Note: the PDK is modified. The flow below ran on ASAP7 with modified .lib files, in which the cells' delays, pin capacitances and power were randomly rescaled. The results are therefore not those of the original ASAP7. The other PDK files (.lef, .gds, wire RC) are unchanged.

--- config.mk ---
export PLATFORM = asap7
export DESIGN_NAME = cpu_core
export DESIGN_NICKNAME = d
export VERILOG_FILES = /design/src/rtl/cpu_pkg.sv /design/src/rtl/cpu_alu.sv /design/src/rtl/cpu_core.sv
export SDC_FILE = /design/constraint.sdc
export NUM_CORES = 1
export LEC_CHECK = 0
export BUFFER_PORTS_ARGS = -buffer_cell BUFx2_ASAP7_75t_R
export CAP_MARGIN = 30
export CORE_MARGIN = 1.2
export CORE_UTILIZATION = 50
export CORNER = TC
export CTS_BUF_LIST = BUFx4_ASAP7_75t_R
export CTS_CLUSTER_SIZE = 14
export DETAILED_ROUTE_END_ITERATION = 10
export GPL_ROUTABILITY_DRIVEN = 0
export PLACE_DENSITY = 0.68
export REMOVE_ABC_BUFFERS = 1
export SLEW_MARGIN = 15
export SYNTH_ARGS = -nofsm -noshare
export SYNTH_HDL_FRONTEND = slang
export SYNTH_SLANG_ARGS = --single-unit
export TC_NLDM_LIB_FILES = /design/modified/asap7sc7p5t_AO_RVT_TT_nldm_211120.lib /design/modified/asap7sc7p5t_INVBUF_RVT_TT_nldm_220122.lib /design/modified/asap7sc7p5t_OA_RVT_TT_nldm_211120.lib /design/modified/asap7sc7p5t_SIMPLE_RVT_TT_nldm_211120.lib /design/modified/asap7sc7p5t_SEQ_RVT_TT_nldm_220123.lib
--- constraint.sdc ---
# times in ps, capacitances in fF
create_clock -name clk -period 1070 [get_ports clk]
set_input_delay 160.5 -clock clk [delete_from_list [all_inputs] [get_ports clk]]
set_output_delay 160.5 -clock clk [all_outputs]
set_load 10 [all_outputs]
--- src/rtl/cpu_pkg.sv ---
// Shared definitions for the 16-bit multicycle load/store core: opcodes,
// sequencer states and instruction field widths.
package cpu_pkg;

    localparam int OP_W   = 4;
    localparam int REG_W  = 3;
    localparam int IMM6_W = 6;
    localparam int IMM9_W = 9;

    localparam logic [OP_W-1:0] OP_NOP  = 4'h0;
    localparam logic [OP_W-1:0] OP_ADD  = 4'h1;
    localparam logic [OP_W-1:0] OP_SUB  = 4'h2;
    localparam logic [OP_W-1:0] OP_AND  = 4'h3;
    localparam logic [OP_W-1:0] OP_OR   = 4'h4;
    localparam logic [OP_W-1:0] OP_XOR  = 4'h5;
    localparam logic [OP_W-1:0] OP_SHL  = 4'h6;
    localparam logic [OP_W-1:0] OP_SHR  = 4'h7;
    localparam logic [OP_W-1:0] OP_ADDI = 4'h8;
    localparam logic [OP_W-1:0] OP_LDI  = 4'h9;
    localparam logic [OP_W-1:0] OP_LD   = 4'hA;
    localparam logic [OP_W-1:0] OP_ST   = 4'hB;
    localparam logic [OP_W-1:0] OP_BEQ  = 4'hC;
    localparam logic [OP_W-1:0] OP_BNE  = 4'hD;
    localparam logic [OP_W-1:0] OP_JAL  = 4'hE;
    localparam logic [OP_W-1:0] OP_HALT = 4'hF;

    typedef enum logic [1:0] {
        FETCH = 2'd0,
        EXEC  = 2'd1,
        MEM   = 2'd2,
        HALT  = 2'd3
    } state_t;

    // Opcodes whose result comes out of cpu_alu and is written back to rd.
    function automatic logic isAluOp(input logic [OP_W-1:0] op);
        return ((op >= OP_ADD) && (op <= OP_SHR)) || (op == OP_ADDI);
    endfunction

endpackage

--- src/rtl/cpu_alu.sv ---
// Combinational ALU; ADDI shares the adder, the core supplies sext(imm6) on b.
module cpu_alu
    import cpu_pkg::*;
#(
    parameter int DATA_W = 16
) (
    input  logic [OP_W-1:0]   op,
    input  logic [DATA_W-1:0] a,
    input  logic [DATA_W-1:0] b,
    output logic [DATA_W-1:0] y
);

    always_comb begin
        y = '0;
        case (op)
            OP_ADD, OP_ADDI: y = a + b;
            OP_SUB:          y = a - b;
            OP_AND:          y = a & b;
            OP_OR:           y = a | b;
            OP_XOR:          y = a ^ b;
            OP_SHL:          y = a << b[3:0];
            OP_SHR:          y = a >> b[3:0];
            default:         y = '0;
        endcase
    end

endmodule

--- src/rtl/cpu_core.sv ---
// Multicycle core: FETCH -> EXEC -> (MEM) -> FETCH over one shared memory port.
// Reset is synchronous active-low and also gates the bus combinationally.
module cpu_core
    import cpu_pkg::*;
#(
    parameter int                DATA_W   = 16,
    parameter int                NREGS    = 8,
    parameter logic [DATA_W-1:0] RESET_PC = '0
) (
    input  logic              clk,
    input  logic              rst,
    input  logic [DATA_W-1:0] fromMem,
    output logic              we,
    output logic [DATA_W-1:0] addr,
    output logic [DATA_W-1:0] toMem
);

    state_t            state, stateNext;
    logic [DATA_W-1:0] pc, pcNext;
    logic [DATA_W-1:0] ir, irNext;
    logic [DATA_W-1:0] ea, eaNext;
    logic [DATA_W-1:0] regFile [NREGS];

    logic [OP_W-1:0]   op;
    logic [REG_W-1:0]  rd, rs, rt;
    logic [DATA_W-1:0] imm6s, imm9s;
    logic [DATA_W-1:0] rdVal, rsVal, rtVal;
    logic [DATA_W-1:0] aluB, aluY;

    logic              wbEn;
    logic [REG_W-1:0]  wbIdx;
    logic [DATA_W-1:0] wbData;

    logic              weInt;
    logic [DATA_W-1:0] addrInt, toMemInt;

    assign op    = ir[15:12];
    assign rd    = ir[11:9];
    assign rs    = ir[8:6];
    assign rt    = ir[5:3];
    assign imm6s = {{(DATA_W-IMM6_W){ir[IMM6_W-1]}}, ir[IMM6_W-1:0]};
    assign imm9s = {{(DATA_W-IMM9_W){ir[IMM9_W-1]}}, ir[IMM9_W-1:0]};

    // r0 is never written, but force the read to zero so it holds regardless.
    assign rdVal = (rd == '0) ? '0 : regFile[rd];
    assign rsVal = (rs == '0) ? '0 : regFile[rs];
    assign rtVal = (rt == '0) ? '0 : regFile[rt];

    assign aluB = (op == OP_ADDI) ? imm6s : rtVal;

    cpu_alu #(.DATA_W(DATA_W)) uAlu (
        .op (op),
        .a  (rsVal),
        .b  (aluB),
        .y  (aluY)
    );

    always_ff @(posedge clk) begin
        if (!rst) begin
            state <= FETCH;
            pc    <= RESET_PC;
            ir    <= '0;
            ea    <= '0;
            for (int i = 0; i < NREGS; i++) regFile[i] <= '0;
        end else begin
            state <= stateNext;
            pc    <= pcNext;
            ir    <= irNext;
            ea    <= eaNext;
            if (wbEn && (wbIdx != '0)) regFile[wbIdx] <= wbData;
        end
    end

    always_comb begin
        stateNext = state;
        pcNext    = pc;
        irNext    = ir;
        eaNext    = ea;
        wbEn      = 1'b0;
        wbIdx     = rd;
        wbData    = aluY;
        weInt     = 1'b0;
        addrInt   = pc;
        toMemInt  = '0;

        case (state)
            FETCH: begin
                irNext    = fromMem;
                pcNext    = pc + DATA_W'(1);
                stateNext = EXEC;
            end
            EXEC: begin
                stateNext = FETCH;
                if (isAluOp(op)) wbEn = 1'b1;
                case (op)
                    OP_LDI: begin
                        wbEn   = 1'b1;
                        wbData = imm9s;
                    end
                    OP_LD, OP_ST: begin
                        eaNext    = rsVal + imm6s;
                        stateNext = MEM;
                    end
                    OP_BEQ: if (rdVal == rsVal) pcNext = pc + imm6s;
                    OP_BNE: if (rdVal != rsVal) pcNext = pc + imm6s;
                    OP_JAL: begin
                        // Target uses the old rs even when rd == rs.
                        wbEn   = 1'b1;
                        wbData = pc;
                        pcNext = rsVal + imm6s;
                    end
                    OP_HALT: stateNext = HALT;
                    default: ;
                endcase
            end
            MEM: begin
                addrInt   = ea;
                stateNext = FETCH;
                if (op == OP_ST) begin
                    weInt    = 1'b1;
                    toMemInt = rdVal;
                end else begin
                    wbEn   = 1'b1;
                    wbData = fromMem;
                end
            end
            HALT: ;
            default: stateNext = FETCH;
        endcase
    end

    // Reset owns the bus so the program image can be loaded without interference.
    assign we    = rst & weInt;
    assign addr  = rst ? addrInt  : '0;
    assign toMem = rst ? toMemInt : '0;

endmodule

--- asap7_excerpts/config.mk ---
# From asap7/config.mk (excerpt)
# The design's config.mk overrides what is set with ?=.
export DONT_USE_CELLS          = *x1p*_ASAP7* *xp*_ASAP7*
export DONT_USE_CELLS          += SDF* ICG*
export IO_PLACER_H             ?= M4
export IO_PLACER_V             ?= M5
export PLACE_DENSITY ?= 0.60
export MIN_ROUTING_LAYER       ?= M2
export MIN_CLK_ROUTING_LAYER   ?= M4
export MAX_ROUTING_LAYER       ?= M7
--- asap7_excerpts/tech.lef ---
# From asap7/lef/asap7_tech_1x_201209.lef (excerpt)
LAYER M2
  TYPE ROUTING ;
  DIRECTION HORIZONTAL ;
  WIDTH 0.018 ;
  PITCH 0.045 0.036 ;
END M2
LAYER M3
  TYPE ROUTING ;
  DIRECTION VERTICAL ;
  PITCH 0.036 ;
  WIDTH 0.018 ;
END M3
LAYER M4
  TYPE ROUTING ;
  DIRECTION HORIZONTAL ;
  PITCH 0.048 ;
  WIDTH 0.024 ;
END M4
LAYER M5
  TYPE ROUTING ;
  DIRECTION VERTICAL ;
  PITCH 0.048 ;
  WIDTH 0.024 ;
END M5
LAYER M6
  TYPE ROUTING ;
  DIRECTION HORIZONTAL ;
  PITCH 0.064 ;
  WIDTH 0.032 ;
END M6
LAYER M7
  TYPE ROUTING ;
  DIRECTION VERTICAL ;
  PITCH 0.064 ;
  WIDTH 0.032 ;
  TYPE ROUTING ;
  DIRECTION VERTICAL ;
END M7
# From asap7/lef/asap7sc7p5t_28_R_1x_220121a.lef (excerpt)
SITE asap7sc7p5t
  CLASS CORE ;
  SIZE 0.054 BY 0.270 ;
END asap7sc7p5t
--- asap7_excerpts/setRC.tcl ---
# From asap7/setRC.tcl (excerpt)
# kohm/um and fF/um, for estimates until the routed wires are extracted.
set_layer_rc -layer M2 -resistance 4.62311E-02 -capacitance 1.84542E-01
set_layer_rc -layer M3 -resistance 3.63251E-02 -capacitance 1.53955E-01
set_layer_rc -layer M4 -resistance 2.03083E-02 -capacitance 1.89434E-01
set_layer_rc -layer M5 -resistance 1.93005E-02 -capacitance 1.71593E-01
set_layer_rc -layer M6 -resistance 1.18619E-02 -capacitance 1.76146E-01
set_layer_rc -layer M7 -resistance 1.25311E-02 -capacitance 1.47030E-01
set_wire_rc -signal -resistance 3.23151E-02 -capacitance 1.73323E-01
set_wire_rc -clock -resistance 5.13971E-02 -capacitance 1.44549E-01
--- asap7_excerpts/modified/cells.lib ---
/* Modified .lib (not the original ASAP7 values) */
/* Excerpt of the modified library that the flow read. Cells: for some kinds of gate, the type with
   the most instances after synthesis of the first run. It also covers part of the worst setup path
   after synthesis of the first run. Some of that path's arcs have their delay table, with only the
   index points near the path's slews and loads. Where several tables fit an arc's edges, the
   slowest sets its delay; tables that set no delay on this path are left out. Further tables are
   examples, with their first few index points only. Units and nominal conditions, the same in each
   file, are given once. Other cells, attributes and tables are omitted. */
/* /design/modified/asap7sc7p5t_AO_RVT_TT_nldm_211120.lib (modified) */
library (asap7sc7p5t_AO_RVT_TT_nldm_211120) {
  delay_model : table_lookup;
  capacitive_load_unit (1,ff);
  leakage_power_unit : "1pW";
  time_unit : "1ps";
  voltage_unit : "1V";
  nom_voltage : 0.7;
  lu_table_template (delay_template_7x7_x1) {
    variable_1 : input_net_transition;
    variable_2 : total_output_net_capacitance;
  }
  cell (AO21x1_ASAP7_75t_R) {
    area : 0.08748;
    leakage_power () {
      value : 183.213;
    }
    pin (Y) {
      direction : output;
      function : "(A1 * A2) + (B)";
      timing () {
        related_pin : "B";
        timing_sense : positive_unate;
        timing_type : combinational;
        when : "(!A1 * A2)";
        cell_fall (delay_template_7x7_x1) {
          index_1 ("5, 10, 20");
          index_2 ("1.44, 2.88");
          values ( \
            "19.8048, 24.1762", \
            "20.8412, 25.2099", \
            "22.9483, 27.3243" \
          );
        }
      }
    }
    pin (A1) {
      direction : input;
      capacitance : 0.617188;
      rise_capacitance : 0.617188;
      fall_capacitance : 0.607702;
    }
    pin (A2) {
      direction : input;
      capacitance : 0.632722;
      rise_capacitance : 0.632722;
      fall_capacitance : 0.632267;
    }
    pin (B) {
      direction : input;
      capacitance : 0.633518;
      rise_capacitance : 0.626606;
      fall_capacitance : 0.633518;
    }
  }
}
/* /design/modified/asap7sc7p5t_INVBUF_RVT_TT_nldm_220122.lib (modified) */
library (asap7sc7p5t_INVBUF_RVT_TT_nldm_211120) {
  lu_table_template (delay_template_7x7_x1) {
    variable_1 : input_net_transition;
    variable_2 : total_output_net_capacitance;
  }
  cell (BUFx2_ASAP7_75t_R) {
    area : 0.0729;
    leakage_power () {
      value : 139.155;
    }
    pin (Y) {
      direction : output;
      function : "A";
      timing () {
        related_pin : "A";
        timing_sense : positive_unate;
        timing_type : combinational;
        cell_fall (delay_template_7x7_x1) {
          index_1 ("10, 20");
          index_2 ("1.44, 2.88, 5.76");
          values ( \
            "14.7126, 16.954, 20.7963", \
            "17.399, 19.5779, 23.3713" \
          );
        }
      }
    }
    pin (A) {
      direction : input;
      capacitance : 0.464823;
      rise_capacitance : 0.464823;
      fall_capacitance : 0.46478;
    }
  }
  cell (INVx1_ASAP7_75t_R) {
    area : 0.04374;
    leakage_power () {
      value : 42.9734;
    }
    pin (Y) {
      direction : output;
      function : "!A";
      timing () {
        related_pin : "A";
        timing_sense : negative_unate;
        timing_type : combinational;
        cell_rise (delay_template_7x7_x1) {
          index_1 ("5, 10, 20, 40, 80, 160");
          index_2 ("0.72, 1.44, 2.88, 5.76");
          values ( \
            "6.35458, 9.05395, 14.3295, 24.8176", \
            "8.00341, 10.6866, 15.9279, 26.439", \
            "10.6657, 14.0471, 19.4714, 29.8609", \
            "14.4347, 19.0427, 25.9772, 36.7649", \
            "19.3971, 25.8734, 35.6414, 49.974", \
            "26.28, 35.2403, 48.8161, 68.7891" \
          );
        }
      }
    }
    pin (A) {
      direction : input;
      capacitance : 0.700519;
      rise_capacitance : 0.700519;
      fall_capacitance : 0.700201;
    }
  }
}
/* /design/modified/asap7sc7p5t_OA_RVT_TT_nldm_211120.lib (modified) */
library (asap7sc7p5t_OA_RVT_TT_nldm_211120) {
  lu_table_template (delay_template_7x7_x1) {
    variable_1 : input_net_transition;
    variable_2 : total_output_net_capacitance;
  }
  power_lut_template (power_template_7x7_x1) {
    variable_1 : input_transition_time;
    variable_2 : total_output_net_capacitance;
  }
  cell (OA211x2_ASAP7_75t_R) {
    area : 0.11664;
    leakage_power () {
      value : 226.578;
    }
    pin (Y) {
      direction : output;
      function : "(A1 * B * C) + (A2 * B * C)";
      internal_power () {
        related_pin : "C";
        when : "(!A1 * A2 * B)";
        rise_power (power_template_7x7_x1) {
          index_1 ("5, 10");
          index_2 ("1.44, 2.88, 5.76");
          values ( \
            "0.09305, 0.0961064, 0.100012", \
            "0.0920754, 0.0952007, 0.099374" \
          );
        }
      }
    }
    pin (A1) {
      direction : input;
      capacitance : 0.444164;
      rise_capacitance : 0.439642;
      fall_capacitance : 0.444164;
    }
    pin (A2) {
      direction : input;
      capacitance : 0.470386;
      rise_capacitance : 0.470152;
      fall_capacitance : 0.470386;
    }
    pin (B) {
      direction : input;
      capacitance : 0.358369;
      rise_capacitance : 0.358369;
      fall_capacitance : 0.35267;
    }
    pin (C) {
      direction : input;
      capacitance : 0.368053;
      rise_capacitance : 0.368053;
      fall_capacitance : 0.360229;
    }
  }
  cell (OA21x2_ASAP7_75t_R) {
    area : 0.10206;
    pin (Y) {
      direction : output;
      function : "(A1 * B) + (A2 * B)";
      timing () {
        related_pin : "B";
        timing_sense : positive_unate;
        timing_type : combinational;
        when : "(A1 * !A2)";
        cell_fall (delay_template_7x7_x1) {
          index_1 ("5, 10");
          index_2 ("1.44, 2.88, 5.76");
          values ( \
            "19.1071, 22.4832, 28.307", \
            "21.1424, 24.5153, 30.3379" \
          );
        }
      }
    }
    pin (A1) {
      direction : input;
      capacitance : 0.504762;
      rise_capacitance : 0.497902;
      fall_capacitance : 0.504762;
    }
    pin (A2) {
      direction : input;
      capacitance : 0.532251;
      rise_capacitance : 0.531371;
      fall_capacitance : 0.532251;
    }
    pin (B) {
      direction : input;
      capacitance : 0.521115;
      rise_capacitance : 0.521115;
      fall_capacitance : 0.514251;
    }
  }
}
/* /design/modified/asap7sc7p5t_SIMPLE_RVT_TT_nldm_211120.lib (modified) */
library (asap7sc7p5t_SIMPLE_RVT_TT_nldm_211120) {
  lu_table_template (delay_template_7x7_x1) {
    variable_1 : input_net_transition;
    variable_2 : total_output_net_capacitance;
  }
  power_lut_template (power_template_7x7_x1) {
    variable_1 : input_transition_time;
    variable_2 : total_output_net_capacitance;
  }
  cell (AND3x1_ASAP7_75t_R) {
    area : 0.08748;
    leakage_power () {
      value : 138.041;
    }
    pin (Y) {
      direction : output;
      function : "(A * B * C)";
      timing () {
        related_pin : "A";
        timing_sense : positive_unate;
        timing_type : combinational;
        cell_rise (delay_template_7x7_x1) {
          index_1 ("5, 10");
          index_2 ("0.72, 1.44");
          values ( \
            "18.8368, 22.0896", \
            "19.9511, 23.2447" \
          );
        }
      }
    }
    pin (A) {
      direction : input;
      capacitance : 0.607448;
      rise_capacitance : 0.606775;
      fall_capacitance : 0.607448;
    }
    pin (B) {
      direction : input;
      capacitance : 0.569605;
      rise_capacitance : 0.569605;
      fall_capacitance : 0.557334;
    }
    pin (C) {
      direction : input;
      capacitance : 0.568859;
      rise_capacitance : 0.568859;
      fall_capacitance : 0.555455;
    }
  }
  cell (FAx1_ASAP7_75t_R) {
    area : 0.20412;
    pin (CON) {
      direction : output;
      function : "(!A * !B) + (!A * !CI) + (!B * !CI)";
      timing () {
        related_pin : "B";
        timing_sense : negative_unate;
        timing_type : combinational;
        when : "(A * !CI)";
        cell_fall (delay_template_7x7_x1) {
          index_1 ("10, 20, 40");
          index_2 ("1.44, 2.88, 5.76");
          values ( \
            "24.5393, 34.0499, 52.8327", \
            "28.2454, 37.8453, 56.688", \
            "35.3991, 45.1808, 64.1874" \
          );
        }
      }
    }
    pin (SN) {
      direction : output;
      function : "(A * B * !CI) + (A * !B * CI) + (!A * B * CI) + (!A * !B * !CI)";
    }
    pin (A) {
      direction : input;
      capacitance : 1.57119;
      rise_capacitance : 1.56803;
      fall_capacitance : 1.57119;
    }
    pin (B) {
      direction : input;
      capacitance : 1.71717;
      rise_capacitance : 1.71644;
      fall_capacitance : 1.71717;
    }
    pin (CI) {
      direction : input;
      capacitance : 1.28524;
      rise_capacitance : 1.28338;
      fall_capacitance : 1.28524;
    }
  }
  cell (MAJx2_ASAP7_75t_R) {
    area : 0.13122;
    leakage_power () {
      value : 304.794;
    }
    pin (Y) {
      direction : output;
      function : "(A * B) + (A * C) + (B * C)";
    }
    pin (A) {
      direction : input;
      capacitance : 0.513951;
      rise_capacitance : 0.513638;
      fall_capacitance : 0.513951;
    }
    pin (B) {
      direction : input;
      capacitance : 0.969831;
      rise_capacitance : 0.962142;
      fall_capacitance : 0.969831;
    }
    pin (C) {
      direction : input;
      capacitance : 0.824749;
      rise_capacitance : 0.824749;
      fall_capacitance : 0.824033;
    }
  }
  cell (NAND2x1_ASAP7_75t_R) {
    area : 0.08748;
    leakage_power () {
      value : 104.008;
    }
    pin (Y) {
      direction : output;
      function : "(!A) + (!B)";
      timing () {
        related_pin : "A";
        timing_sense : negative_unate;
        timing_type : combinational;
        cell_rise (delay_template_7x7_x1) {
          index_1 ("5, 10");
          index_2 ("0.72, 1.44, 2.88");
          values ( \
            "8.71676, 11.2067, 16.0632", \
            "10.1577, 12.7294, 17.5696" \
          );
        }
      }
      internal_power () {
        related_pin : "B";
        rise_power (power_template_7x7_x1) {
          index_1 ("5, 10");
          index_2 ("0.72, 1.44");
          values ( \
            "0.182261, 0.189512", \
            "0.175091, 0.180771" \
          );
        }
      }
    }
    pin (A) {
      direction : input;
      capacitance : 0.742637;
      rise_capacitance : 0.742637;
      fall_capacitance : 0.715478;
    }
    pin (B) {
      direction : input;
      capacitance : 0.742748;
      rise_capacitance : 0.741632;
      fall_capacitance : 0.742748;
    }
  }
  cell (NOR2x1_ASAP7_75t_R) {
    area : 0.08748;
    leakage_power () {
      value : 64.8296;
    }
    pin (Y) {
      direction : output;
      function : "(!A * !B)";
      timing () {
        related_pin : "A";
        timing_sense : negative_unate;
        timing_type : combinational;
        cell_rise (delay_template_7x7_x1) {
          index_1 ("5, 10");
          index_2 ("0.72, 1.44, 2.88");
          values ( \
            "7.02708, 9.15136, 13.3362", \
            "8.16553, 10.3066, 14.5132" \
          );
        }
      }
    }
    pin (A) {
      direction : input;
      capacitance : 0.951292;
      rise_capacitance : 0.915556;
      fall_capacitance : 0.951292;
    }
    pin (B) {
      direction : input;
      capacitance : 0.966321;
      rise_capacitance : 0.966321;
      fall_capacitance : 0.963974;
    }
  }
  cell (OR3x1_ASAP7_75t_R) {
    area : 0.08748;
    leakage_power () {
      value : 120.52;
    }
    pin (Y) {
      direction : output;
      function : "(A) + (B) + (C)";
    }
    pin (A) {
      direction : input;
      capacitance : 0.538273;
      rise_capacitance : 0.538273;
      fall_capacitance : 0.536365;
    }
    pin (B) {
      direction : input;
      capacitance : 0.503286;
      rise_capacitance : 0.492986;
      fall_capacitance : 0.503286;
    }
    pin (C) {
      direction : input;
      capacitance : 0.503547;
      rise_capacitance : 0.492285;
      fall_capacitance : 0.503547;
    }
  }
  cell (OR4x1_ASAP7_75t_R) {
    area : 0.10206;
    pin (Y) {
      direction : output;
      function : "(A) + (B) + (C) + (D)";
      timing () {
        related_pin : "D";
        timing_sense : positive_unate;
        timing_type : combinational;
        cell_fall (delay_template_7x7_x1) {
          index_1 ("10, 20, 40, 80");
          index_2 ("0.72, 1.44, 2.88");
          values ( \
            "41.0762, 45.4997, 52.6914", \
            "43.1084, 47.5546, 54.7456", \
            "46.8277, 51.261, 58.4155", \
            "52.1654, 56.7372, 64.1755" \
          );
        }
      }
    }
    pin (A) {
      direction : input;
      capacitance : 0.542519;
      rise_capacitance : 0.542519;
      fall_capacitance : 0.539173;
    }
    pin (B) {
      direction : input;
      capacitance : 0.502188;
      rise_capacitance : 0.492377;
      fall_capacitance : 0.502188;
    }
    pin (C) {
      direction : input;
      capacitance : 0.498477;
      rise_capacitance : 0.488696;
      fall_capacitance : 0.498477;
    }
    pin (D) {
      direction : input;
      capacitance : 0.516181;
      rise_capacitance : 0.504861;
      fall_capacitance : 0.516181;
    }
  }
  cell (XNOR2x2_ASAP7_75t_R) {
    area : 0.16038;
    leakage_power () {
      value : 203.422;
    }
    pin (Y) {
      direction : output;
      function : "(A * B) + (!A * !B)";
      timing () {
        related_pin : "B";
        timing_sense : negative_unate;
        timing_type : combinational;
        when : "!A";
        cell_fall (delay_template_7x7_x1) {
          index_1 ("5, 10, 20");
          index_2 ("1.44, 2.88, 5.76");
          values ( \
            "34.1295, 37.7838, 43.7251", \
            "35.6131, 39.2336, 45.1802", \
            "38.2382, 41.883, 47.8217" \
          );
        }
      }
    }
    pin (A) {
      direction : input;
      capacitance : 0.836483;
      rise_capacitance : 0.832818;
      fall_capacitance : 0.836483;
    }
    pin (B) {
      direction : input;
      capacitance : 0.808699;
      rise_capacitance : 0.808699;
      fall_capacitance : 0.718762;
    }
  }
}
/* /design/modified/asap7sc7p5t_SEQ_RVT_TT_nldm_220123.lib (modified) */
library (asap7sc7p5t_SEQ_RVT_TT_nldm_220123) {
  lu_table_template (delay_template_7x7) {
    variable_1 : input_net_transition;
    variable_2 : total_output_net_capacitance;
  }
  power_lut_template (passive_power_template_7x1) {
    variable_1 : input_transition_time;
  }
  cell (DFFHQNx1_ASAP7_75t_R) {
    area : 0.2916;
    leakage_power () {
      value : 170.005;
    }
    pin (QN) {
      direction : output;
      function : "IQN";
      timing () {
        related_pin : "CLK";
        timing_sense : non_unate;
        timing_type : rising_edge;
        cell_fall (delay_template_7x7) {
          index_1 ("5, 10, 20");
          index_2 ("1.44, 2.88, 5.76, 11.52");
          values ( \
            "58.2235, 67.7866, 82.0769, 105.803", \
            "60.2215, 69.7856, 84.0763, 107.797", \
            "63.9853, 73.5474, 87.8417, 111.57" \
          );
        }
      }
    }
    pin (CLK) {
      direction : input;
      capacitance : 0.389284;
      rise_capacitance : 0.389063;
      fall_capacitance : 0.389284;
      internal_power () {
        when : "(!D * !QN)";
        fall_power (passive_power_template_7x1) {
          index_1 ("5, 10, 20");
          values ( \
            "0.413163, 0.410692, 0.406444" \
          );
        }
      }
    }
    pin (D) {
      direction : input;
      capacitance : 0.458234;
      rise_capacitance : 0.458234;
      fall_capacitance : 0.455679;
    }
    ff (IQN,IQNN) {
      clocked_on : "CLK";
      next_state : "!D";
    }
  }
}
(results with the modified .lib)
# Yosys cells after proc, flatten, opt, wreduce, memory -nomap -nowiden

Memory sizes are Yosys's and may differ from the RTL's. A register that Yosys moved wholly into a read port is not among the register bits.
Index checks and enable logic that the tools add are counted.

Add/sub/neg operators: 5
Multiply operators: 0
Divide/modulo/power cells: 0
$lt $le $gt $ge: 2
Equal/unequal tests: 22
Shift-type cells: 2
Muxes and demuxes: 38
Bitwise operators: 4
Reductions and logical operators: 16

Operators with widths:

| cell                                           | count |
|---|---|
| two-way mux 16 bit                             | 13 |
| case mux 16 bit (7 select lines)               | 1 |
| case mux 16 bit (2 select lines)               | 3 |
| adder 16 bit                                   | 3 |
| case mux 16 bit (3 select lines)               | 1 |
| == test 4 bit (second input constant)          | 8 |
| two-way mux 3 bit                              | 7 |
| adder 16 x 1 -> 16 bit (second input constant) | 1 |
| AND 16 bit                                     | 1 |
| == test 16 bit                                 | 1 |
| == test 4 x 3 -> 1 bit (second input constant) | 4 |
| inequality test 16 bit                         | 1 |
| bitwise OR 16 bit                              | 1 |
| OR reduction 16 bit                            | 1 |
| left shift 16 x 4 -> 16 bit                    | 1 |
| >> shifter 16 x 4 -> 16 bit                    | 1 |
| subtractor 16 bit                              | 1 |
| bitwise XOR 16 bit                             | 1 |
| two-way mux 1 bit                              | 10 |
| logical NOT 3 bit                              | 3 |
| == test 4 x 2 -> 1 bit (second input constant) | 2 |
| inequality test 3 bit (second input constant)  | 2 |
| case mux 2 bit (3 select lines)                | 1 |
| nonzero test 3 bit                             | 2 |
| 16 further kinds                               | 19 |

Register bits: 50
Latch bits: 0
RAM bits: 128
ROM bits: 0
Bits of input ports: 18
Output and inout port bits: 33
Word-level logic and storage cells: 94
Memories: 1

Memories:

| name    | depth | bits a word | read ports | clocked after memory_dff | wr ports | RTL line       | source |
|---|---|---|---|---|---|---|---|
| regFile | 8     | 16          | 3          | 3                        | 8        | cpu_core.sv:22 | `logic [DATA_W-1:0] regFile [NREGS];` |

# Longest topological paths before layout

Gate-level depths: netlist of the first run.

Depth in word-level cells: 12
Gate-level depth with buffers: 21
Gate-level depth less buffers: 19

# Hierarchy

Synthesis of the first run repeated with hierarchy kept, for this count alone.

Cell total of the unflattened synthesis: 2372
Area, all modules: 262.644 sq um

By module, submodules not included:

| module   | times used | cells an instance | area an instance (sq um) | seq. area each (sq um) |
|---|---|---|---|---|
| cpu_core | 1          | 1754              | 201.131                  | 49.864 |
| cpu_alu  | 1          | 618               | 61.513                   | 0.000 |

# Least setup slack after synthesis of the first run

OpenSTA, ideal clock, no wires.

Kind: reg2reg
Start point: register ir[1]
End point: register pc[15]
Library setup time: 5.4 ps
Arrival: 613.8 ps
Data required time: 1064.6 ps
Setup slack: 450.8 ps
Cell stages (with the launch flop): 21
Buffers on the path: 1
Period minus slack after synthesis: 619.2 ps
Path through: DFFHQNx1 INVx1 FAx1 MAJx2 MAJx2 INVx1 FAx1 OR4x1 AO21x1 OA21x2 AO21x1 AO21x1 OA21x2 AO21x1 OR4x1 INVx1 AO21x1 XNOR2x2 OA21x2 OA211x2 BUFx2

Cells in the longest elaborated chain, start to end: 4
Elaborated cells between the ends (all ways): 6
Those cells by class: add/sub: 2; mux: 4

RTL lines:

| what                                         | RTL line                         | source |
|---|---|---|
| from (decl)                                  | cpu_core.sv:20                   | `logic [DATA_W-1:0] ir, irNext;` |
| from (signal assigned)                       | cpu_core.sv:68                   | `ir <= irNext;` |
| adder 16 bit                                 | cpu_core.sv:104, cpu_core.sv:105 |  |
| two-way mux 16 bit, on equally long branches | cpu_core.sv:105, cpu_core.sv:104 |  |
| case mux 16 bit (3 select lines) (*)         | cpu_core.sv:95                   | `case (op)` |
| case mux 16 bit (2 select lines) (*)         | cpu_core.sv:86                   | `case (state)` |
| to (signal assigned)                         | cpu_core.sv:67                   | `pc <= pcNext;` |
| to (decl)                                    | cpu_core.sv:19                   | `logic [DATA_W-1:0] pc, pcNext;` |

Every way passes the cells marked *; elsewhere a longest branch is shown, timed or not. The select of a mux whose other input is x is not followed.
A chain may end at the register's enable or synchronous reset.

# Use of the excerpt's cells after synthesis of the first run

Instances and area:

| cell                          | count | area (sq um) |
|---|---|---|
| BUFx2                         | 245   | 17.860 |
| NAND2x1                       | 227   | 19.858 |
| AO21x1                        | 226   | 19.770 |
| OA211x2                       | 199   | 23.211 |
| AND3x1                        | 192   | 16.796 |
| INVx1                         | 175   | 7.654 |
| DFFHQNx1                      | 171   | 49.864 |
| OR3x1                         | 102   | 8.923 |
| OA21x2                        | 90    | 9.185 |
| NOR2x1                        | 71    | 6.211 |
| XNOR2x2                       | 52    | 8.340 |
| OR4x1                         | 23    | 2.347 |
| MAJx2                         | 14    | 1.837 |
| FAx1                          | 7     | 1.429 |
| types not in the excerpt (31) | 454   | 56.643 |
| total                         | 2248  | 249.930 |

# Slew, load and delay along the worst setup path after synthesis of the first run

OpenSTA, ideal clock, no wires.

Kind: reg2reg
Launch clock arrival: 0.0 ps

Arcs:

| cell     | arc       | transitions  | input transition (ps) | fanout | output load (fF) | cell delay (ps) | arrival at the output (ps) |
|---|---|---|---|---|---|---|---|
| DFFHQNx1 | CLK -> QN | rise -> fall | 0.0                   | 5      | 4.40             | 73.3            | 73.3 |
| INVx1    | A -> Y    | fall -> rise | 51.3                  | 4      | 3.33             | 30.5            | 103.9 |
| FAx1     | B -> CON  | rise -> fall | 37.2                  | 2      | 2.11             | 38.9            | 142.8 |
| MAJx2    | C -> Y    | fall -> fall | 48.5                  | 1      | 0.82             | 42.1            | 184.9 |
| MAJx2    | C -> Y    | fall -> fall | 13.5                  | 2      | 1.52             | 34.1            | 219.1 |
| INVx1    | A -> Y    | fall -> rise | 14.3                  | 1      | 1.28             | 11.5            | 230.6 |
| FAx1     | CI -> CON | rise -> fall | 14.1                  | 5      | 3.00             | 34.8            | 265.3 |
| OR4x1    | D -> Y    | fall -> fall | 60.0                  | 1      | 0.63             | 48.9            | 314.3 |
| AO21x1   | A2 -> Y   | fall -> fall | 15.2                  | 2      | 1.05             | 19.3            | 333.6 |
| OA21x2   | B -> Y    | fall -> fall | 10.0                  | 2      | 1.47             | 21.2            | 354.8 |
| AO21x1   | A2 -> Y   | fall -> fall | 13.0                  | 1      | 0.63             | 17.3            | 372.1 |
| AO21x1   | A2 -> Y   | fall -> fall | 7.9                   | 3      | 2.00             | 20.5            | 392.6 |
| OA21x2   | A2 -> Y   | fall -> fall | 15.0                  | 1      | 0.63             | 28.0            | 420.6 |
| AO21x1   | B -> Y    | fall -> fall | 9.8                   | 3      | 1.96             | 22.4            | 443.0 |
| OR4x1    | D -> Y    | fall -> fall | 14.8                  | 1      | 0.70             | 41.9            | 484.9 |
| INVx1    | A -> Y    | fall -> rise | 15.2                  | 1      | 0.63             | 9.0             | 493.9 |
| AO21x1   | B -> Y    | rise -> rise | 9.7                   | 1      | 0.81             | 13.1            | 507.0 |
| XNOR2x2  | B -> Y    | rise -> fall | 9.8                   | 1      | 0.53             | 33.3            | 540.3 |
| OA21x2   | A2 -> Y   | fall -> fall | 8.9                   | 1      | 0.47             | 25.4            | 565.7 |
| OA211x2  | A2 -> Y   | fall -> fall | 9.2                   | 1      | 0.46             | 33.9            | 599.6 |
| BUFx2    | A -> Y    | fall -> fall | 13.8                  | 1      | 0.46             | 14.2            | 613.8 |

Arrival: 613.8 ps
Data required time: 1064.6 ps
Setup slack: 450.8 ps

(results with the modified .lib)
==> summary.txt, run 1 <==
Synthesis
  • Avg Cell Area, Syn: 0.1112 um2
  • Yosys Warn Count: 1
  • Post-synthesis register bit count: approximately 170
  • Most common cell in the netlist: BUFx2
  • Synth cell count leaders: BUFx2 (245), NAND2x1 (227), AO21x1 (226)
  • Post-synthesis sequential area ratio: 19.95%
  • Post-synth top area cell: DFFHQNx1
  • Top_reg_cell synth: DFFHQNx1
  • Post-Synthesis Cells: 2248
  • Fraction of registers with async set/reset: 0%
  • Synth cell types: 45
  • Post-synthesis cell area: ~250 um2
  • Post-synth top area share: 19.95%
  • Synth top area cells: DFFHQNx1 (20%), OA211x2 (9.3%), NAND2x1 (7.9%)

Timing
  • FMAX: 1.160 GHz
  • Period utilisation layout: between 80% and 90%
  • Unrepaired setup endpoints after global routing: false
  • Final setup violation count: 0
  • Final hold violations: 0
  • Period minus WS final: 861.9 ps
  • Layout Skew: ~8.2 ps
  • Relative slew margins: approximately a quarter
  • Fin. max-slew vios: 0
  • Slew at the pin closest to its max-slew limit: approximately 230 ps
  • Setup TNS: 0 ps

Pwr
  • Lkg Pwr: 273.2 nW
  • Peak supply drop: 0.8553 mV
  • Cell Pwr Density: approximately 2200 nW/um2

Critical path
  • Crit path max fanout: 49
  • Crit start category: register
  • CP Data Required Time: 1124 ps
  • CP max stage cell: INVx1
  • Cell Chain, Critical Path: BUFx3 -> INVx1 -> OA211x2 -> OR3x1 -> AND3x1 -> XOR2x2 -> OR4x1 -> OR5x1 -> OA21x2 -> XNOR2x1 -> OAI21x1 -> INVx2 -> AO21x1 -> OR3x1 -> OA211x2
  • Crit path largest cell delay: 94 ps
  • Crit. End Element: register
  • Critical path class: reg2reg
  • Reg2reg setup slack: between 200 and 250 ps
  • Data arrival, critical path: 916 ps
  • Worst R2R End: pc[15]
  • FF-to-FF path depth: 15

Detailed routing
  • ANT nets after route: 0
  • Mean number of vias per cell: 9.403
  • Vias post-DR: 21330
  • DRC viols: 0
  • Pre-Repair DR Iteration Count: 4
  • Total Routed Length: between 7000 and 8000 um
  • WL/cell: 3.175 um
  • 1st-iter DRT viols: about 760

Global route
  • Total global routing overflow: 0
  • Largest net degree at the start of global routing: ~160
  • Grt peak-use layer: M2
  • First-pass GRT wire length: between 10000 and 15000 um
  • GR Layer Usage M4: 3.622%
  • GR Util All Layers: 13.82%
  • M2 Track Usage GR: a little under a third
  • Vias in the first global route: between 15000 and 20000
  • M3 Use GR: 28.27%

Floorplanning
  • # IOs: 51
  • Rows: 82
  • Die X: 24.76 um
  • DIE AREA: 612.9 um2
  • Core area: slightly below 500 um2
  • Die Ht: between 20 and 25 um
  • Initial cell density of the core: 50.62%

Clock tree
  • CTS tree: done
  • Clock Pin Slew Worst Setup and Hold Paths: 21 ps
  • H-tree levels: 4
  • TritonCTS Buffers: 17
  • Clock root cell: BUFx4
  • Setup bufs post-CTS: 0
  • # resized after CTS: 0
  • Hold-fix buffers at CTS: 0
  • Sinks on the clock net: 171
  • Worst skew pair latency: 64 ps
  • CTS max path bufs: 2

Layout
  • Number of fill cells in the layout: 2615
  • Share of layout cells above drive strength 1: a little under a third
  • # nets final: about 2100
  • Multi-input logic area: 173.6 um2
  • Design area: 245.5 um2
  • Diode count: 0
  • Seq. cell area: 49.92 um2
  • Area growth, synth to finish: -1.773%

Run
  • Max Cap Viol: 0

Min path
  • Hold path endpoint: regFile[3][13]
  • HP Class: reg2reg
  • Worst Hold Path Cells: 2
  • Min-Delay Startpoint: regFile[3][13]

Placed design
  • Detailed placer's ending HPWL: 5033 um
  • Placed instance area: approximately 240 um2
  • IO buf count: 50

Run status
  • Status: finished clean
## cell type report
type | count | share of cell area [%]
tap | 164 | 1.948
timing repair buffer | 76 | 2.601
inverter | 179 | 3.213
sequential | 171 | 20.33
clock inverter | 13 | 0.3920
clock buffer | 19 | 0.7899
multi-input combinational | 1646 | 70.72
## per-layer routing
metal | wire length [um] | up-vias
M7 | 21 | -
M6 | 6 | 5
M5 | 198 | 9
M4 | 956 | 152
M3 | 3524 | 1844
M2 | 2495 | 11650
M1 | - | 7665
## report_power, final
part / switching (mW) / total (mW) / internal, mW
clock: 0.0663 / 0.0970 / 0.0307
sequential: 0.0128 / 0.154 / 0.142
combinational: 0.174 / 0.278 / 0.104
total: 0.253 / 0.530 / 0.276
## stage by stage
stage,utilization [%],hold slack (ps),instances,setup slack [ps],power [mW]
3_3_place_gp,49.01,73.02,2234,256.5,0.4281
5_1_grt,49.72,76.08,2268,206.2,0.5453
2_1_floorplan,-,70.33,1996,118.4,0.3841
4_1_cts,49.65,73.73,2267,244.9,0.5239
3_5_place_dp,49.07,73.91,2235,245.2,0.4312
6_report,49.72,74.22,2268,208.1,0.5297
## cell families (layout without fill, tap and decap cells)
logic type / count (synthesis) / after routing / synth area share (%)
simple gates: 778 / 778 / 27.85
flops: 171 / 171 / 19.95
xor+xnor: 96 / 96 / 6.201
compound gates: 751 / 751 / 34.11
buf+inv: 431 / 287 / 10.58
fa+ha+maj: 21 / 21 / 1.307
## worst max path at each step
stage / from / to / slack (ps) / depth (start not counted)
finish: register / pc[15] / 208 / 15
global route: register / pc[15] / 206 / 15
CTS: register / pc[15] / 245 / 14
detailed placement: register / regFile[7][15] / 245 / 15
global placement: register / regFile[6][15] / 257 / 15
floorplan: register / regFile[6][15] / 118 / 14
## registers in the layout, indices dropped and copies added (netlist names), named ones only
register	count
ea	16
ir	16
pc	16
regFile	112
state	2
## cell usage in the layout, fill, tap and decap left out, types with 34 or more instances in the layout
master	n
OA21x2	90
XNOR2x2	52
BUFx2	50
OAI21x1	47
INVx1	176
DFFHQNx1	167
OR3x1	102
AO221x1	34
AND2x2	95
NAND2x1	227
AO21x1	226
OA211x2	199
NOR2x1	71
AND3x1	192
AO32x1	54
XOR2x2	37
## worst max-delay path: cells and delay by family (launching register included)
family	cells	cell delay (ps)
compound gates	5	267
simple gates	5	219
buf+inv	3	183
xor+xnor	2	70
flops	1	65
(Power assumes the default switching activity.)
==> run 2, diff against run 1 <==
--- a/config.mk
+++ b/config.mk
@@ -5,6 +5,7 @@
 export SDC_FILE = /design/constraint.sdc
 export NUM_CORES = 1
 export LEC_CHECK = 0
+export ABC_AREA = 1
 export BUFFER_PORTS_ARGS = -buffer_cell BUFx2_ASAP7_75t_R
 export CAP_MARGIN = 30
 export CORE_MARGIN = 1.2
==> constraint.sdc (replaced) <==
# times in ps, capacitances in fF
create_clock -name clk -period 880 [get_ports clk]
set_input_delay 132 -clock clk [delete_from_list [all_inputs] [get_ports clk]]
set_output_delay 132 -clock clk [all_outputs]
set_load 10 [all_outputs]
(results with the modified .lib)
==> run 2 against run 1 <==
Routed wire length is 9.2% higher. Critical path depth is 6 higher. Die area is 10% higher. Sequential power is 20% higher. Synthesized cell count is 11% higher. Largest cell class unchanged. Largest power group unchanged.
==> summary.txt, run 2 <==
Timing
  • Slew at the pin closest to its max-slew limit: 218.3 ps (-16.08 ps)
  • Layout Skew: 7.296 ps (-0.9091 ps)
  • Final setup violation count: 0 (unchanged)
  • FMAX: 1.382 GHz (+19%)
  • Period minus WS final: 723.7 ps (-138.2 ps)
  • Fin. max-slew vios: 0 (unchanged)
  • Final hold violations: 0 (unchanged)
  • Unrepaired setup endpoints after global routing: false
  • Relative slew margins: 31.77% (+5.0 points)
  • Period utilisation layout: 82.24% (+1.7 points)
  • Setup TNS: 0 ps (unchanged)

Min path
  • HP Class: reg2reg

Run
  • Max Cap Viol: 0 (unchanged)

Layout
  • Max reg flops: 112 (unchanged)
  • Design area: 278.0 um2 (+13%)
  • Area growth, synth to finish: -0.04207%
  • Top reg by flops: regFile
  • # nets final: 2441 (+15%)
  • Share of layout cells above drive strength 1: 16.31% (-16 points)
  • Commonest non-fill, non-tap cell in the layout: NAND2x1
  • Diode count: 0 (unchanged)
  • Most frequent cells in the layout: NAND2x1 (390), NOR2x1 (298), AO21x1 (294)

Critical path
  • CP Data Required Time: 917 ps (-207 ps)
  • Worst R2R End: regFile[5][15]
  • Reg2reg setup slack: 156 ps (-52 ps)
  • Critical path class: reg2reg
  • Crit. End Element: register
  • Data arrival, critical path: 761 ps (-155 ps)
  • Worst setup endpoint: regFile[5][15]
  • Crit path max fanout: 34 (-31%)
  • Crit start category: register
  • FF-to-FF path depth: 21 (+6)

Synthesis
  • Fraction of registers with async set/reset: 0% (unchanged)
  • Synth top area cells: DFFHQNx1 (18%), NAND2x1 (12%), NOR2x1 (9.4%)
  • Post-synthesis cell area: 278.1 um2 (+11%)
  • Post-synth top area share: 17.93% (-2.0 points)
  • Avg Cell Area, Syn: 0.1117 um2 (+0.46%)
  • Post-synthesis sequential area ratio: 17.93% (-2.0 points)
  • Most common cell in the netlist: NAND2x1
  • Post-synthesis register bit count: 171 (unchanged)
  • Post-synth top area cell: DFFHQNx1
  • Synth cell types: 48 (+6.7%)
  • Yosys Warn Count: 1 (unchanged)
  • Synth cell count leaders: NAND2x1 (390), NOR2x1 (298), AO21x1 (294)
  • Post-Synthesis Cells: 2490 (+11%)
  • Top_reg_cell synth: DFFHQNx1

Detailed routing
  • ANT nets after route: 0 (unchanged)
  • Vias post-DR: 22560 (+5.8%)
  • Pre-Repair DR Iteration Count: 6 (+2)
  • Mean number of vias per cell: 8.677 (-7.7%)
  • DRC viols: 0 (unchanged)
  • WL/cell: 3.026 um (-4.7%)
  • 1st-iter DRT viols: 429 (-44%)
  • Total Routed Length: 7867 um (+9.2%)

Clock tree
  • # resized after CTS: 0 (unchanged)
  • Sinks on the clock net: 171 (unchanged)
  • CTS max path bufs: 2 (unchanged)
  • Worst skew pair latency: 62 ps (-2 ps)
  • Setup bufs post-CTS: 0 (unchanged)
  • CTS tree: done
  • Hold-fix buffers at CTS: 0 (unchanged)
  • H-tree levels: 4 (unchanged)
  • Clock root cell: BUFx4
  • TritonCTS Buffers: 17 (unchanged)
  • Clock Pin Slew Worst Setup and Hold Paths: 21 ps (about the same)

Global route
  • M2 Track Usage GR: 31.11% (-0.49 points)
  • Largest net degree at the start of global routing: 65 (-58%)
  • Total global routing overflow: 0 (unchanged)
  • GR Util All Layers: 13.76% (-0.061 points)
  • Vias in the first global route: 19540 (+8.1%)
  • First-pass GRT wire length: 11470 um (+8.6%)
  • M3 Use GR: 29.07% (+0.79 points)
  • Grt peak-use layer: M2
  • GR Layer Usage M4: 3.167% (-0.46 points)

Floorplanning
  • # IOs: 51 (unchanged)
  • Initial cell density of the core: 50.99% (+0.37 points)
  • Core area: 545.4 um2 (+10%)
  • DIE AREA: 675.1 um2 (+10%)
  • Die Ht: 25.98 um (+5.0%)
  • Die X: 25.98 um (+5.0%)
  • Rows: 86 (+4.9%)

Placed design
  • Detailed placer's ending HPWL: 5752 um (+14%)
  • IO buf count: 50 (unchanged)
  • Placed instance area: 275.0 um2 (+13%)

Pwr
  • Cell Pwr Density: 2588 nW/um2 (+20%)
  • Power Total: 719.4 uW (+36%)
  • Lkg Pwr: 267.6 nW (-2.1%)
  • Peak supply drop: 0.8891 mV (+4.0%)

Run status
  • Status: finished clean
run 2: cell count changes after synthesis, sizes merged, moves of 57 or more:
cell	change
AND3	-116
NAND2	+180
NOR2	+243
OAI21	+57
NAND3	+81
OA211	-163
AO21	+69
AOI21	+164
BUF	-79
run 2: logic make-up after synthesis:
group / synth area share (%)
and+or+nand+nor: 37.73
AOI/OAI and AO/OA: 31.57
buffers and inverters: 8.792
DFF: 17.93
xor gates and xnor gates: 3.465
adders and majority gates: 0.5138
run 2: through the flow:
| stage | utilization, % | setup WS [ps] | std cells | hold WS (ps) |
|---|---|---|---|---|
| 4_1_cts | 50.97 | 180.7 | 2600 | 68.76 |
| 3_3_place_gp | 50.41 | 194.4 | 2569 | 67.27 |
| 6_report | 50.97 | 156.3 | 2600 | 68.27 |
| 5_1_grt | 50.97 | 140.5 | 2600 | 69.85 |
| 3_5_place_dp | 50.41 | 188.2 | 2569 | 67.87 |
| 2_1_floorplan | - | -162.3 | 2317 | 64.80 |
run 2: critical path: stages (launching register included):
cell,delay [ps]
DFFHQNx3,139
INVx4,67
NAND2x1,16
NAND2x1,14
NAND2x1,8
NAND2x1,9
NOR2x1,15
NOR2x2,31
INVx1,74
NAND2x1,48
FAx1,35
INVx1,20
FAx1,28
INVx1,22
NAND3x1,11
NAND2x1,25
NAND3x1,16
NAND3x1,16
NAND3x1,10
NAND2x1,12
AOI21x1,26
OAI21x1,25
run 2: how the worst min path moves through the flow:
stage                 from     end  slack [ps]  cells after the start
floorplan           ea[12]  ea[12]          65                      2
finish              ea[14]  ea[14]          68                      2
CTS                 ea[12]  ea[12]          69                      2
global route        ea[14]  ea[14]          70                      2
global placement     ea[2]   ea[2]          67                      2
detailed placement  ea[14]  ea[14]          68                      2
run 2: per-layer routing:
metal	share of wire (%)	wire length [um]	vias to the layer above
M6	0	0	2
M3	50	3947	1725
M7	0.051	4	-
M2	35	2750	12450
M4	12	944	173
M1	-	-	8210
M5	2.8	220	2
run 2: layout make-up:
type	instances	area (um2)
multi-input combinational	1931	203.8
sequential	171	50.01
clock inverter	12	1.079
fill	2940	267.5
tap	172	5.016
timing repair buffer	80	6.386
inverter	215	9.769
clock buffer	19	1.939
run 2: where the power goes:
part           leakage, nW  internal, mW  switching (mW)  total, mW
combinational          236         0.118           0.294      0.412
clock                 3.39        0.0382          0.0846      0.123
sequential            28.3         0.172          0.0127      0.185
==> run 3, diff against run 2 <==
--- a/config.mk
+++ b/config.mk
@@ -5,7 +5,7 @@
 export SDC_FILE = /design/constraint.sdc
 export NUM_CORES = 1
 export LEC_CHECK = 0
-export ABC_AREA = 1
+export ABC_AREA = 0
 export BUFFER_PORTS_ARGS = -buffer_cell BUFx2_ASAP7_75t_R
 export CAP_MARGIN = 30
 export CORE_MARGIN = 1.2
==> constraint.sdc (replaced) <==
# times in ps, capacitances in fF
create_clock -name clk -period 744 [get_ports clk]
set_input_delay 111.6 -clock clk [delete_from_list [all_inputs] [get_ports clk]]
set_output_delay 111.6 -clock clk [all_outputs]
set_load 10 [all_outputs]
(results with the modified .lib)
==> run 3 against run 2 <==
Setup slack worse by 91 ps. Count of clock-buffer cells in the layout is 1 higher. Critical path depth down 8. Register-to-register slack worse by 91 ps. Fmax increased by 6.6%. Cell count is 12% lower. Power up 7.7%. Via count fell by 4.1%. Global-route usage grew 0.17 points.
==> summary.txt, run 3 (synthesis results as in run 1) <==
Timing
  • Slew at the pin closest to its max-slew limit: 236.6 ps (+18.24 ps)
  • Period minus WS final: 678.7 ps (-44.99 ps)
  • Layout Skew: 8.828 ps (+1.532 ps)
  • Final hold violations: 0 (unchanged)
  • Relative slew margins: 26.07% (-5.7 points)
  • FMAX: 1.473 GHz (+6.6%)
  • Fin. max-slew vios: 0 (unchanged)
  • Period utilisation layout: 91.22% (+9.0 points)
  • Unrepaired setup endpoints after global routing: false
  • Final setup violation count: 0 (unchanged)
  • Setup TNS: 0 ps (unchanged)
  • Min Hold Slack: 72.89 ps (+4.624 ps)

Detailed routing
  • Total Routed Length: 7317 um (-7.0%)
  • Vias post-DR: 21640 (-4.1%)
  • WL/cell: 3.190 um (+5.4%)
  • ANT nets after route: 0 (unchanged)
  • DRC viols: 0 (unchanged)
  • 1st-iter DRT viols: 748 (+74%)
  • Mean number of vias per cell: 9.432 (+8.7%)
  • Pre-Repair DR Iteration Count: 4 (-2)

Critical path
  • Crit start category: register
  • Worst R2R End: pc[13]
  • Cell family with most CP delay: compound AO/OA/AOI/OAI gates
  • Crit path largest cell delay: 119 ps (-20 ps)
  • CP Data Required Time: 794 ps (-123 ps)
  • CP max stage cell: DFFHQNx2
  • Crit path max fanout: 20 (-41%)
  • FF-to-FF path depth: 13 (-38%)
  • Reg2reg setup slack: 65 ps (-91 ps)
  • Worst setup endpoint: pc[13]
  • Bufs and invs on worst path: 2 (-2)
  • Crit. End Element: register
  • CP dominant cell by count: OA211x2
  • Critical path class: reg2reg
  • Cell Chain, Critical Path: INVx1 -> OA211x2 -> OA211x2 -> XOR2x2 -> OR4x1 -> OR5x1 -> OA21x2 -> XNOR2x1 -> OAI21x1 -> BUFx3 -> AOI21x1 -> OR4x1 -> OA211x2
  • Crit path depth: 13 (-38%)
  • Data arrival, critical path: 729 ps (-32 ps)

Clock tree
  • Clock Pin Slew Worst Setup and Hold Paths: 19 ps (-2 ps)
  • Sinks on the clock net: 171 (unchanged)
  • Setup bufs post-CTS: 0 (unchanged)
  • CTS tree: done
  • Worst skew pair latency: 63 ps (about the same)
  • Clock root cell: BUFx4
  • # resized after CTS: 0 (unchanged)
  • TritonCTS Buffers: 17 (unchanged)
  • H-tree levels: 4 (unchanged)
  • CTS max path bufs: 2 (unchanged)
  • Hold-fix buffers at CTS: 0 (unchanged)

Layout
  • # nets final: 2142 (-12%)
  • Top reg by flops: regFile
  • Share of layout cells above drive strength 1: 32.72% (+16 points)
  • Area growth, synth to finish: -0.7582%
  • Diode count: 0 (unchanged)
  • Most frequent cells in the layout: NAND2x1 (227), AO21x1 (226), OA211x2 (199)
  • Max reg flops: 112 (unchanged)
  • Design area: 248.0 um2 (-11%)
  • Layout Utilization: 50.23% (-0.73 points)
  • Commonest non-fill, non-tap cell in the layout: NAND2x1

Pwr
  • Power Total: 775.0 uW (+7.7%)
  • Lkg Pwr: 277.1 nW (+3.5%)
  • Peak supply drop: 1.259 mV (+42%)
  • Cell Pwr Density: 3124 nW/um2 (+21%)

Global route
  • GR Util All Layers: 13.93% (+0.17 points)
  • First-pass GRT wire length: 10590 um (-7.7%)
  • Total global routing overflow: 0 (unchanged)
  • Largest net degree at the start of global routing: 156 (+140%)
  • Vias in the first global route: 18140 (-7.2%)

Placed design
  • Detailed placer's ending HPWL: 5104 um (-11%)
  • Placed instance area: 244.7 um2 (-11%)
  • IO buf count: 50 (unchanged)

Run
  • Max Cap Viol: 0 (unchanged)

Floorplanning
  • Rows: 82 (-4.7%)
  • Die X: 24.76 um (-4.7%)
  • Core area: 493.8 um2 (-9.5%)
  • # IOs: 51 (unchanged)
  • Initial cell density of the core: 50.62% (-0.37 points)
  • DIE AREA: 612.9 um2 (-9.2%)
  • Die Ht: 24.76 um (-4.7%)

Min path
  • HP Class: reg2reg

Run status
  • Status: finished clean
[run 3: cell count changes in the layout (fill, tap and decap cells not counted), moves of 31 or more]
| cell | before | now |
|---|---|---|
| NOR2x1 | 298 | 71 |
| AOI21x1 | 180 | 16 |
| NAND2x1 | 390 | 227 |
| OA211x2 | 36 | 199 |
| AND3x1 | 76 | 192 |
| NAND3x1 | 80 | 3 |
| AO21x1 | 294 | 226 |
| OAI21x1 | 104 | 47 |
| OA21x2 | 47 | 90 |
| XNOR2x2 | 16 | 52 |
| NOR3x1 | 34 | 3 |
[run 3: per-layer routing]
layer  wire (um)  up-vias  GRT usage [%]
M2          2530    11930          31.61
M4           907      157          3.245
M6             0        0              0
M7             0        -              0
M3          3650     1834          29.03
M1             -     7714              -
M5           228        2          3.532
[run 3: how the worst min path moves through the flow]
stage | start | end | slack [ps] | cells after the start
after global routing | fromMem[12] | ir[12] | 73 | 2
after global placement | regFile[5][15] | regFile[5][15] | 73 | 2
after detailed placement | regFile[5][15] | regFile[5][15] | 73 | 2
after CTS | regFile[5][15] | regFile[5][15] | 73 | 2
final | regFile[5][15] | regFile[5][15] | 73 | 2
after floorplan | regFile[3][12] | regFile[3][12] | 70 | 2
[run 3: through the flow]
stage | setup slack [ps] | cells
4_1_cts | 72.77 | 2293
2_1_floorplan | -207.6 | 1996
6_report | 65.29 | 2294
3_3_place_gp | 81.95 | 2261
5_1_grt | 54.55 | 2294
3_5_place_dp | 78.23 | 2261
[run 3: power by group]
group	internal (mW)	switching, mW	leakage, nW
clock	0.0463	0.0982	3.32
combinational	0.154	0.258	246
sequential	0.203	0.0148	28.1
[run 3: final cells by class]
class	count	area [um2]
multi-input cells	1646	173.6
clock inverters	12	0.9477
flip-flops and latches	171	49.92
well taps	164	4.782
clock buffers	20	2.041
inverters	179	7.888
fillers	2621	245.7
repair buffers	102	8.835
[run 3: worst reg2reg max path, stage by stage (launching register included)]
cell and delay (ps):
DFFHQNx2 119, INVx1 89, OA211x2 80, OA211x2 43
XOR2x2 31, OR4x1 41, OR5x1 62, OA21x2 38
XNOR2x1 23, OAI21x1 21, BUFx3 29, AOI21x1 17
OR4x1 38, OA211x2 40
